**src/rtl/dsm_bridge_driver.sv**
```systemverilog
// Full H-bridge gate driver fed by the ternary delta-sigma code.
// Each leg runs its own dead-time FSM; includes fault latch, bad-code flag and switch counter.
module dsm_bridge_driver #(
   parameter int DT_BITS  = 8,
   parameter int DEAD_CYC = 4,
   parameter int CNT_BITS = 16
) (
   input  logic                clock,
   input  logic                reset,
   input  logic [1:0]          pwm,
   input  logic                enable,
   input  logic                fault,
   output logic                hs_a,
   output logic                ls_a,
   output logic                hs_b,
   output logic                ls_b,
   output logic                fault_lat,
   output logic                err_code,
   output logic [CNT_BITS-1:0] sw_count
);

   localparam logic [1:0] S_OFF  = 2'd0;
   localparam logic [1:0] S_DEAD = 2'd1;
   localparam logic [1:0] S_HIGH = 2'd2;
   localparam logic [1:0] S_LOW  = 2'd3;

   localparam logic [DT_BITS-1:0] DEAD_LD = DT_BITS'(DEAD_CYC);

   logic [1:0]          pwm_q;
   logic                fault_lat_q, fault_lat_d;
   logic                err_q, err_d;
   logic [CNT_BITS-1:0] cnt_q, cnt_d;
   logic [1:0]          st_q [2];
   logic [1:0]          st_d [2];
   logic [DT_BITS-1:0]  dt_q [2];
   logic [DT_BITS-1:0]  dt_d [2];
   logic [1:0]          hs_q, hs_d, ls_q, ls_d;
   logic [1:0]          ent;
   logic [1:0]          tgt_hi;
   logic                run;

   function automatic logic [CNT_BITS-1:0] sat_add(input logic [CNT_BITS-1:0] a,
                                                    input logic [1:0]          inc);
      logic [CNT_BITS:0] s;
      s = {1'b0, a} + (CNT_BITS+1)'(inc);
      return s[CNT_BITS] ? {CNT_BITS{1'b1}} : s[CNT_BITS-1:0];
   endfunction

   always_comb begin
      run         = enable & ~fault_lat_q;
      // Leg A drives high on +1, leg B on -1; 00 and the illegal 10 freewheel low.
      tgt_hi[0]   = (pwm_q == 2'b01);
      tgt_hi[1]   = (pwm_q == 2'b11);
      // Set dominates the enable-low clear.
      fault_lat_d = fault | (fault_lat_q & enable);
      err_d       = err_q | (pwm == 2'b10);
      hs_d        = 2'b00;
      ls_d        = 2'b00;
      ent         = 2'b00;
      for (int l = 0; l < 2; l++) begin
         st_d[l] = st_q[l];
         dt_d[l] = dt_q[l];
         if (!run) begin
            st_d[l] = S_OFF;
         end else begin
            case (st_q[l])
               S_OFF: begin
                  st_d[l] = S_DEAD;
                  dt_d[l] = DEAD_LD;
               end
               S_DEAD: begin
                  // Target is only looked at on the last dead cycle, so reverts never shorten it.
                  if (dt_q[l] <= DT_BITS'(1)) begin
                     ent[l] = 1'b1;
                     if (tgt_hi[l]) begin
                        st_d[l] = S_HIGH;
                        hs_d[l] = 1'b1;
                     end else begin
                        st_d[l] = S_LOW;
                        ls_d[l] = 1'b1;
                     end
                  end else begin
                     dt_d[l] = dt_q[l] - DT_BITS'(1);
                  end
               end
               S_HIGH: begin
                  if (!tgt_hi[l]) begin
                     st_d[l] = S_DEAD;
                     dt_d[l] = DEAD_LD;
                  end else begin
                     hs_d[l] = 1'b1;
                  end
               end
               default: begin
                  if (tgt_hi[l]) begin
                     st_d[l] = S_DEAD;
                     dt_d[l] = DEAD_LD;
                  end else begin
                     ls_d[l] = 1'b1;
                  end
               end
            endcase
         end
      end
      cnt_d = sat_add(cnt_q, {1'b0, ent[0]} + {1'b0, ent[1]});
   end

   always_ff @(posedge clock) begin
      if (reset) begin
         pwm_q       <= 2'b00;
         fault_lat_q <= 1'b0;
         err_q       <= 1'b0;
         cnt_q       <= '0;
         hs_q        <= 2'b00;
         ls_q        <= 2'b00;
         for (int l = 0; l < 2; l++) begin
            st_q[l] <= S_OFF;
            dt_q[l] <= '0;
         end
      end else begin
         pwm_q       <= pwm;
         fault_lat_q <= fault_lat_d;
         err_q       <= err_d;
         cnt_q       <= cnt_d;
         hs_q        <= hs_d;
         ls_q        <= ls_d;
         for (int l = 0; l < 2; l++) begin
            st_q[l] <= st_d[l];
            dt_q[l] <= dt_d[l];
         end
      end
   end

   assign hs_a      = hs_q[0];
   assign ls_a      = ls_q[0];
   assign hs_b      = hs_q[1];
   assign ls_b      = ls_q[1];
   assign fault_lat = fault_lat_q;
   assign err_code  = err_q;
   assign sw_count  = cnt_q;

endmodule

```
**config.mk**
```make
export PLATFORM = asap7
export DESIGN_NAME = dsm_bridge_driver
export DESIGN_NICKNAME = d
export VERILOG_FILES = /design/src/rtl/dsm_bridge_driver.sv
export SDC_FILE = /design/constraint.sdc
export NUM_CORES = 1
export LEC_CHECK = 0
export BUFFER_PORTS_ARGS = -buffer_cell BUFx3_ASAP7_75t_R
export CAP_MARGIN = 0
export CORE_MARGIN = 1.2
export CORE_UTILIZATION = 45
export CORNER = BC
export CTS_BUF_LIST = BUFx2_ASAP7_75t_R BUFx4_ASAP7_75t_R BUFx8_ASAP7_75t_R
export CTS_CLUSTER_SIZE = 20
export DETAILED_ROUTE_END_ITERATION = 7
export PLACE_DENSITY = 0.72
export SLEW_MARGIN = 0
export SYNTH_ARGS = -nofsm -noshare
export SYNTH_HDL_FRONTEND = slang
export SYNTH_SLANG_ARGS = --single-unit
```
**constraint.sdc**
```tcl
# times in ps, capacitances in fF
create_clock -name clock -period 350 [get_ports clock]
set_input_delay 17.5 -clock clock [delete_from_list [all_inputs] [get_ports clock]]
set_output_delay 17.5 -clock clock [all_outputs]
set_load 2 [all_outputs]
```
Yosys cells after proc, flatten, opt, wreduce, memory -nomap -nowiden

Memories as Yosys holds them, arrays and structs flattened.
Cells that the tools add are included.

Register bits after elaboration: 24
RAM bits: 20
Input port bits: 6
Output and inout port bits: 22
Logic and storage cells: 84
Memories kept: 2

Add/sub/neg operators: 4
Order comparisons: 2
Equality and inequality tests: 7
Multiplexer cells: 48
Bitwise logic cells: 10
Reductions and logical operators: 5

Memory list:

| memory | words | width | rd ports | clocked after memory_dff | write ports | RTL line | source |
|---|---|---|---|---|---|---|---|
| dt_q   | 2     | 8     | 2        | 0                        | 2           | 35       | `logic [DT_BITS-1:0] dt_q [2];` |
| st_q   | 2     | 2     | 2        | 0                        | 2           | 33       | `logic [1:0] st_q [2];` |

Operator list:

| operator                                                              | number |
|---|---|
| 8-bit 2-to-1 mux                                                      | 10 |
| 8-bit case mux with 3 select lines                                    | 2 |
| 2-bit 2-to-1 mux                                                      | 10 |
| 1-bit 2-to-1 mux                                                      | 19 |
| 16-bit by 2-bit adder with 17-bit output                              | 1 |
| 8-bit by 1-bit <= comparator with 1-bit output, second input constant | 2 |
| 16-bit 2-to-1 mux                                                     | 1 |
| 8-bit by 1-bit subtractor with 8-bit output, second input constant    | 2 |
| 2-bit case mux with 3 select lines                                    | 2 |
| 2-bit equality test, second input constant                            | 4 |
| 1-bit case mux with 2 select lines                                    | 4 |
| 2-bit by 1-bit equality test with 1-bit output, second input constant | 3 |
| 1-bit bitwise OR                                                      | 6 |
| 2-bit OR reduction                                                    | 3 |
| 2-bit logical NOT                                                     | 2 |
| 1-bit by 1-bit adder with 2-bit output                                | 1 |
| 1-bit AND                                                             | 2 |
| 1-bit inverter                                                        | 2 |

Longest topological paths before layout

Gate-level depths: netlist (run 1).
An unclocked memory read counts as a cell.

Word-level depth: 8
Depth in mapped cells: 12
Mapped depth without buffers: 10

Worst setup path before layout (run 1)

Ideal clock, no wire load.

Path kind: register to register
From: memory dt_q[0][5]
To: register cnt_q[0] (netlist: sw_count[0])
Setup time: 14.1 ps
Arrival time: 329.2 ps
Data required time: 335.9 ps
Setup slack: 6.7 ps
Cell stages (with the launch flop): 12
Path buffers: 2
Period minus slack after synthesis: 343.3 ps
Path through: DFFHQNx1 AND4x1 AND4x1 AND2x2 FAx1 OR5x1 OR3x1 OR4x1 OR3x1 BUFx6f BUFx12f AOI21x1

RTL lines:

| what                 | RTL line | source |
|---|---|---|
| start, declared      | 35       |  |
| end signal, assigned | 124      | `cnt_q <= cnt_d;` |
| end, declared        | 32       | `logic [CNT_BITS-1:0] cnt_q, cnt_d;` |

==> impl_metrics.env, run 1 <==
export IMPL_synth_cell_types=31
export IMPL_wl_um=479
export IMPL_clock_skew_ps=4.483
export IMPL_yosys_warnings=1
export IMPL_setup_viol_count_final=0
export IMPL_final_common_cell="DFFHQNx1"
export IMPL_synth_main_ff_cell="DFFHQNx1"
export IMPL_path_clk_slew_ps=28
export IMPL_grt_use_total=0.05157
export IMPL_path_class="reg2reg"
export IMPL_hold_viol_final=0
export IMPL_post_drt_wl_per_cell_um=1.369
export IMPL_cp_start_kind="flop"
export IMPL_drive_gt1_frac=0.3310
export IMPL_max_freq_mhz=3009
export IMPL_place_area_um2=36.01
export IMPL_vias=2099
export IMPL_start_util=0.4742
export IMPL_period_share=0.9496
export IMPL_ys_seq_elements=44
export IMPL_grt_pass1_wl_um=834
export IMPL_cts_buffer_depth=2
export IMPL_cts_buffers=5
export IMPL_synth_top_area_frac=0.3991
export IMPL_dp_hpwl_um=363.4
export IMPL_synth_largest_area_cell="DFFHQNx1"
export IMPL_drtAntennaViolNets=0
export IMPL_port_buffers=27
export IMPL_maxSlewHeadroom=0.7618
export IMPL_cp_data_arrival_time_ps=359
export IMPL_synth_async_reset_ratio=0
export IMPL_wl_m2_um=202
export IMPL_rsz0062_at_grt="no"
export IMPL_core_area_um2=67.80
export IMPL_ios=28
export IMPL_powerDensity_mw_per_mm2=9572
export IMPL_synth_comb_area_leader="simple AND/OR/NAND/NOR gates"
export IMPL_cts_num_sinks=44
export IMPL_area_growth_pct=15.37
export IMPL_drt_iter0_drc=39
export IMPL_fin_area_um2=37.09
export IMPL_period_needed_ps=332.4
export IMPL_power_leakage_uw=0.02410
export IMPL_grt_pass1_vias=2008
export IMPL_status="completed"
export IMPL_netlist_area_um2=32.15
export IMPL_dieArea_um2=117.8
export IMPL_dp_cells=335
export IMPL_via_per_inst=5.997
export IMPL_grt_remaining_overflow=0
export IMPL_avgSynthCellArea_um2=0.1291
export IMPL_post_place_ws_ps=24.11
export IMPL_synth_fa_ha_area_frac=0.006349
export IMPL_synthCells=249
export IMPL_m3_length_um=235
export IMPL_globalplace_congestion=0.5278
export IMPL_cap_viol_max_count=0
export IMPL_p_total_uw=355.0
export IMPL_die_h_um=10.85
export IMPL_min_from="reset"
export IMPL_grt_max_degree=25
export IMPL_drc=0
export IMPL_final_cell_mix="DFFHQNx1 (44), INVx1 (42), BUFx3 (33), AOI21x1 (17), AND2x2 (16)"
export IMPL_rows=30
export IMPL_tritoncts="built"
export IMPL_m4WireLength_um=27
export IMPL_ctsResizeCount=0
export IMPL_synth_seq_area_share=0.3991
export IMPL_clockRootBuffer="BUFx2"
export IMPL_crit_required_ps=377
export IMPL_critPathLaunch="dt_q[0][4]"
export IMPL_reg2reg_from="dt_q[0][4]"
export IMPL_synth_compound_area_frac=0.1995
export IMPL_syn_nets=256
export IMPL_first_pass_iters=2
export IMPL_finalNetCount=296
export IMPL_yosys_area_share_simple=0.2590
export IMPL_antenna_cells=0
export IMPL_clk_latency_ps=41
export IMPL_irDropWorstVdd_mv=2.102
export IMPL_fp_dieW_um=10.85
export IMPL_setup_ws_ps=17.64
export IMPL_tightest_slew_ps=76.22
export IMPL_hold_class="in2reg"
export IMPL_final_cell_count_no_fill=350
export IMPL_setup_tns_ps=0
export IMPL_synthTopCellsByArea="DFFHQNx1 (40%), AOI21x1 (6.2%), INVx1 (5.7%), XNOR2x2 (5.5%), AND2x2 (4.4%)"
export IMPL_fillCellCount=373
export IMPL_crit_path_end_kind="flop"
export IMPL_maxSlewViolCount=0
export IMPL_cp_max_fo=13
export IMPL_synth_xor_area_share=0.05488
export IMPL_cts_htree_levels=2
==> cell families (layout without fill, tap and decap cells) <==
group,after synthesis,count (layout)
and+or+nand+nor,90,90
AOI/OAI and AO/OA,54,54
buffers and inverters,49,90
DFF,44,44
xor gates and xnor gates,11,11
adders and majority gates,1,1
==> state kept, by name, indices dropped and copies added (netlist names) <==
name,flops
dt_q,16
sw_count,16
st_q,4
hs_q,2
ls_q,2
pwm_q,2
err_code,1
fault_lat,1
==> per-stage QoR <==
stage | hold WS, ps | utilization
after floorplan | 20.46 | -
after global placement | 32.61 | 0.5312
after detailed placement | 32.67 | 0.5312
after CTS | 1.540 | 0.5471
after global routing | 0.5147 | 0.5471
final | 1.562 | 0.5471
==> metal layers <==
| metal | part of all wire | track usage |
|---|---|---|
| M5 | 0.029 | 0.01445 |
| M2 | 0.42 | 0.1135 |
| M6 | 0 | 0 |
| M3 | 0.49 | 0.1037 |
| M4 | 0.056 | 0.01795 |
| M7 | 0 | 0 |
==> power by group <==
part	switching [µW]	leakage, µW	total [µW]	internal, µW
clock network	61.7	0.000342	87.4	25.7
registers	5.47	0.00721	202	196
logic	35.4	0.0165	65.8	30.4
==> synthesized netlist by cell type, drive strengths merged (2+ instances only) <==
library cell and n:
OA211 4, BUF 7, OR4 4, NAND2 14, OA21 9, XNOR2 11
AND3 15, NOR2 11, INV 42, OAI21 7, OR2 5, AND2 16
DFFHQN 44, NAND3 2, AO21 10, OR3 12, AND4 8, AOI21 17
==> worst paths after layout <==
| kind | to | cells after the start | slack [ps] |
|---|---|---|---|
| max | sw_count[0] | 10 | 18 |
| min | dt_q[0][10] | 2 | 2 |
| max reg2reg | sw_count[0] | 10 | 18 |
| min reg2reg | dt_q[0][15] | 2 | 45 |
==> critical path, cell delays in order (launching register included) <==
cell	delay (ps)
DFFHQNx1	52
AND4x1	29
AND4x1	33
AND2x2	22
FAx1	17
OR5x1	38
OR3x1	26
OR4x1	38
OR3x1	23
BUFx3	26
AOI21x1	12
==> final cells by class <==
| class | instances | area [µm²] | share of cell area |
|---|---|---|---|
| inverter | 42 | 1.837 | 0.04953 |
| tap | 60 | 1.750 | 0.04717 |
| clock inverter | 2 | 0.1312 | 0.003538 |
| clock buffer | 6 | 0.4374 | 0.01179 |
| sequential | 44 | 12.83 | 0.3459 |
| multi-input combinational | 156 | 16.71 | 0.4505 |
| timing repair buffer | 40 | 3.397 | 0.09159 |
==> repair_timing <==
action,4_1_cts,5_1_grt
hold endpoints to repair,5,0
hold buffers,7,0
setup buffers,0,0
endpoints found under the setup margin,0,0
Note: power is estimated with default switching activity, not from simulation.
==> run 2, diff against run 1 <==
Settings changed: SETUP_SLACK_MARGIN set to 30.0.
==> run 2 against run 1 <==
Maximum frequency grew 6.1%. Sequential power is essentially flat. Clock skew is essentially flat. Non-clock buffer count grew 7. Clock power grew 9.2%. Sequential share of layout area shrank 0.58 points. Wire length grew 2.7%. Cell area grew 2.0%. Highest routed layer unchanged. Final cell count grew 2.0%. Worst setup slack gained 19 ps. Largest power group unchanged.
==> impl_metrics.env, run 2 (same netlist as run 1, synthesis figures left out) <==
export IMPL_status="completed"
export IMPL_antenna_cells=0
export IMPL_clk_latency_ps=42
export IMPL_fillCellCount=350
export IMPL_post_drt_wl_per_cell_um=1.378
export IMPL_tritoncts="built"
export IMPL_first_pass_iters=3
export IMPL_r2r_slack_ps=37
export IMPL_period_needed_ps=313.2
export IMPL_dieArea_um2=117.8
export IMPL_ios=28
export IMPL_powerDensity_mw_per_mm2=9652
export IMPL_place_area_um2=35.76
export IMPL_rows=30
export IMPL_grt_pass1_wl_um=834
export IMPL_port_buffers=27
export IMPL_clock_skew_ps=4.454
export IMPL_cts_num_sinks=44
export IMPL_final_cell_mix="INVx1 (41), DFFHQNx1 (41), BUFx3 (38), AOI21x1 (17), AND2x2 (16)"
export IMPL_cts_htree_levels=2
export IMPL_vias=2149
export IMPL_path_clk_slew_ps=32
export IMPL_grt_pass1_vias=2019
export IMPL_drc=0
export IMPL_path_class="reg2reg"
export IMPL_m4WireLength_um=24
export IMPL_drive_gt1_frac=0.3603
export IMPL_crit_required_ps=380
export IMPL_dp_hpwl_um=364
export IMPL_grt_max_degree=25
export IMPL_rsz0062_at_grt="no"
export IMPL_wl_m2_um=224
export IMPL_clockRootBuffer="BUFx2"
export IMPL_grt_use_total=0.05173
export IMPL_hold_class="in2reg"
export IMPL_setup_tns_ps=0
export IMPL_cap_viol_max_count=0
export IMPL_cts_buffers=5
export IMPL_fin_area_um2=37.85
export IMPL_tightest_slew_ps=75.98
export IMPL_maxSlewViolCount=0
export IMPL_core_area_um2=67.80
export IMPL_crit_path_end_kind="flop"
export IMPL_area_growth_pct=17.73
export IMPL_m3_length_um=228
export IMPL_cp_start_kind="flop"
export IMPL_max_freq_mhz=3193
export IMPL_highest_layer="M5"
export IMPL_setup_viol_count_final=0
export IMPL_cp_max_fo=13
export IMPL_drt_iter0_drc=36
export IMPL_maxSlewHeadroom=0.7626
export IMPL_globalplace_congestion=0.5344
export IMPL_grt_remaining_overflow=0
export IMPL_power_leakage_uw=0.02530
export IMPL_start_util=0.4742
export IMPL_drtAntennaViolNets=0
export IMPL_wl_um=492
export IMPL_finalNetCount=303
export IMPL_cts_buffer_depth=2
export IMPL_via_per_inst=6.020
export IMPL_cp_data_arrival_time_ps=343
export IMPL_p_total_uw=365.3
export IMPL_fp_dieW_um=10.85
export IMPL_irDropWorstVdd_mv=2.540
export IMPL_period_share=0.8948
export IMPL_hold_viol_final=0
export IMPL_die_h_um=10.85
[run 2: changes by cell type in the layout (fill, tap and decap cells not counted)]
| cell | before | now |
|---|---|---|
| BUFx3 | 33 | 38 |
| INVx3 | 1 | 0 |
| BUFx4f | 0 | 1 |
| INVx5 | 0 | 1 |
| DFFHQNx2 | 0 | 3 |
| DFFHQNx1 | 44 | 41 |
| INVx1 | 42 | 41 |
| INVx4 | 0 | 2 |
[run 2: power breakdown]
| group | switching, µW | leakage, µW | internal [µW] |
|---|---|---|---|
| Sequential | 5.03 | 0.00734 | 197 |
| Combinational | 36.4 | 0.0175 | 31.7 |
| Clock | 69.2 | 0.000429 | 26.2 |
| Total | 111 | 0.0253 | 255 |
[run 2: per-stage QoR]
step,cells,hold slack (ps),worst slack (ps),utilization
finish,357,8.248,36.81,0.5583
global route,357,7.687,30.43,0.5583
CTS,352,0.4550,32.94,0.5512
detailed placement,332,32.52,22.34,0.5275
global placement,332,32.55,27.02,0.5275
floorplan,249,20.46,19.84,-
[run 2: area by class of cell]
cell class	count	area [µm²]	area share
multi-input cells	156	16.71	0.4414
clock inverters	3	0.2770	0.007319
well taps	60	1.750	0.04622
repair buffers	47	4.024	0.1063
clock buffers	5	0.3645	0.009630
flip-flops and latches	44	12.87	0.3401
inverters	42	1.852	0.04892
[run 2: critical path, stage by stage, from the launching register on]
cell and delay [ps]:
DFFHQNx1 47, AND4x1 29, AND4x1 33, AND2x2 20, FAx1 18, OR5x1 33, OR3x1 27, OR4x1 33
OR3x1 24, BUFx4f 23, AOI21x1 12
[run 2: layer usage]
layer  global-route usage  vias to the layer above
M1                      -                      917
M2                 0.1199                     1155
M3                0.09834                       63
M4                0.01662                       14
M5                0.01651                        0
M6                      0                        0
M7                      0                        -
[run 2: path summary, 6_finish.rpt]
path | startpoint | endpoint | cells past startpoint
hold reg to reg | dt_q[0][15] | dt_q[0][15] | 2
hold / removal | enable | st_q[0][2] | 4
setup / recovery | dt_q[0][3] | sw_count[4] | 10
setup reg to reg | dt_q[0][3] | sw_count[4] | 10
[run 2: what timing repair did]
item / 4_1_cts / 5_1_grt
hold buffers: 7 / 1
resized for setup: 1 / 3
hold endpoints to repair: 5 / 1
setup endpoints to repair: 13 / 13
pin swaps: 1 / 1
setup buffers: 5 / 4
==> run 3, diff against run 2 <==
Settings changed: CORE_UTILIZATION 45 to 54, PLACE_DENSITY 0.72 to 0.83.
==> run 3 against run 2 <==
Maximum frequency increased by 0.50%. Die area decreased by 13%. Sequential share of layout area increased by 0.29 points. Non-clock buffer count decreased by 1. Combinational power about the same. Utilization increased by 8.8 points. Wire length increased by 3.3%. Worst setup slack improved by 1.6 ps. Largest cell class unchanged.
==> impl_metrics.env, run 3 (same netlist as run 1, synthesis figures left out) <==
export IMPL_status="completed"
export IMPL_busiest_layer="M2"
export IMPL_drc=0
export IMPL_first_pass_iters=4
export IMPL_cp_max_fo=13
export IMPL_crit_path_end_kind="flop"
export IMPL_via_per_inst=6.202
export IMPL_cts_num_sinks=44
export IMPL_cp_data_arrival_time_ps=340
export IMPL_ios=28
export IMPL_clockRootBuffer="BUFx2"
export IMPL_rsz0062_at_grt="no"
export IMPL_rows=28
export IMPL_period_share=0.8904
export IMPL_core_area_um2=57.97
export IMPL_maxSlewViolCount=0
export IMPL_drt_iter0_drc=55
export IMPL_grtUsagem2=0.1406
export IMPL_grt_remaining_overflow=0
export IMPL_grtUsagem3=0.1296
export IMPL_reg2reg_depth=10
export IMPL_globalplace_congestion=0.5439
export IMPL_clock_skew_ps=3.540
export IMPL_use_m4=0.02540
export IMPL_path_clk_slew_ps=28
export IMPL_area_growth_pct=16.60
export IMPL_r2r_end="sw_count[4]"
export IMPL_grt_pass1_wl_um=872
export IMPL_crit_path_end="sw_count[4]"
export IMPL_final_util=0.6466
export IMPL_drtAntennaViolNets=0
export IMPL_dp_hpwl_um=365
export IMPL_path_class="reg2reg"
export IMPL_cap_viol_max_count=0
export IMPL_wl_um=508
export IMPL_cts_buffers=5
export IMPL_port_buffers=27
export IMPL_r2r_slack_ps=38
export IMPL_irDropWorstVdd_mv=1.926
export IMPL_hold_viol_final=0
export IMPL_post_drt_wl_per_cell_um=1.447
export IMPL_setup_tns_ps=0
export IMPL_max_freq_mhz=3209
export IMPL_power_leakage_uw=0.02504
export IMPL_powerDensity_mw_per_mm2=9458
export IMPL_tritoncts="built"
export IMPL_finalNetCount=302
export IMPL_clk_latency_ps=40
export IMPL_grt_max_degree=25
export IMPL_vias=2177
export IMPL_die_h_um=10.12
export IMPL_holdWs_ps=1.868
export IMPL_drive_gt1_frac=0.3525
export IMPL_cp_start_kind="flop"
export IMPL_crit_required_ps=378
export IMPL_setup_viol_count_final=0
export IMPL_hold_class="in2reg"
export IMPL_cts_htree_levels=2
export IMPL_maxSlewHeadroom=0.7719
export IMPL_cts_buffer_depth=2
export IMPL_tightest_slew_ps=72.98
export IMPL_antenna_cells=0
export IMPL_final_cell_mix="DFFHQNx1 (42), INVx1 (41), BUFx3 (39), AOI21x1 (17), AND2x2 (16)"
export IMPL_period_needed_ps=311.6
export IMPL_grt_pass1_vias=2075
export IMPL_critPathLaunch="dt_q[0][3]"
export IMPL_reg2reg_from="dt_q[0][3]"
export IMPL_final_common_cell="DFFHQNx1"
export IMPL_grt_use_total=0.06541
export IMPL_start_util=0.5546
export IMPL_fp_dieW_um=10.12
export IMPL_dieArea_um2=102.3
==> run 3: layout make-up <==
type	count	area [µm²]
inverter	42	1.852
clock inverter	2	0.1458
clock buffer	5	0.3645
sequential	44	12.86
multi-input combinational	156	16.71
tap	56	1.633
timing repair buffer	46	3.922
fill	287	20.48
==> run 3: per-layer routing <==
| metal | vias to the layer above | wire, µm |
|---|---|---|
| M5 | 0 | 13 |
| M2 | 1146 | 199 |
| M3 | 102 | 248 |
| M6 | 0 | 0 |
| M4 | 15 | 46 |
| M7 | - | 0 |
| M1 | 914 | - |
==> run 3: worst min path at each step <==
stage	startpoint	slack [ps]	endpoint	cells after the start
2_1_floorplan	pwm[0]	20	pwm_q[0]	1
3_3_place_gp	pwm[1]	33	pwm_q[1]	2
3_5_place_dp	pwm[0]	33	pwm_q[0]	2
4_1_cts	reset	0.6	dt_q[0][10]	2
5_1_grt	reset	0.04	dt_q[0][10]	2
6_report	reset	2	dt_q[0][10]	2
==> run 3: report_power, final <==
group	internal (µW)	switching [µW]
clock network	22.8	62.1
logic	31.6	36.7
registers	196	4.95
==> run 3: stage by stage <==
stage          setup slack, ps  power, µW  cells  cell area, µm²
3_5_place_dp             21.50      272.5    328           35.65
3_3_place_gp             26.65      272.0    328           35.65
2_1_floorplan            19.84      264.5    249           32.16
5_1_grt                  31.66      365.9    351           37.49
6_report                 38.37      354.5    351           37.49
4_1_cts                  33.50      355.9    350           37.38
==> run 3: what timing repair did <==
action | CTS | global route
setup endpoints to repair | 13 | 13
hold buffers | 7 | 0
pin swaps | 1 | 1
gates resized for setup | 1 | 1
hold endpoints to repair | 5 | 0
setup buffers | 8 | 1
==> run 3: worst max-delay path, stage by stage (launching register included) <==
cell and delay (ps):
DFFHQNx1 47, AND4x1 29, AND4x1 33, AND2x2 20, FAx1 18, OR5x1 33
OR3x1 27, OR4x1 30, OR3x1 22, BUFx3 26, AOI21x1 12
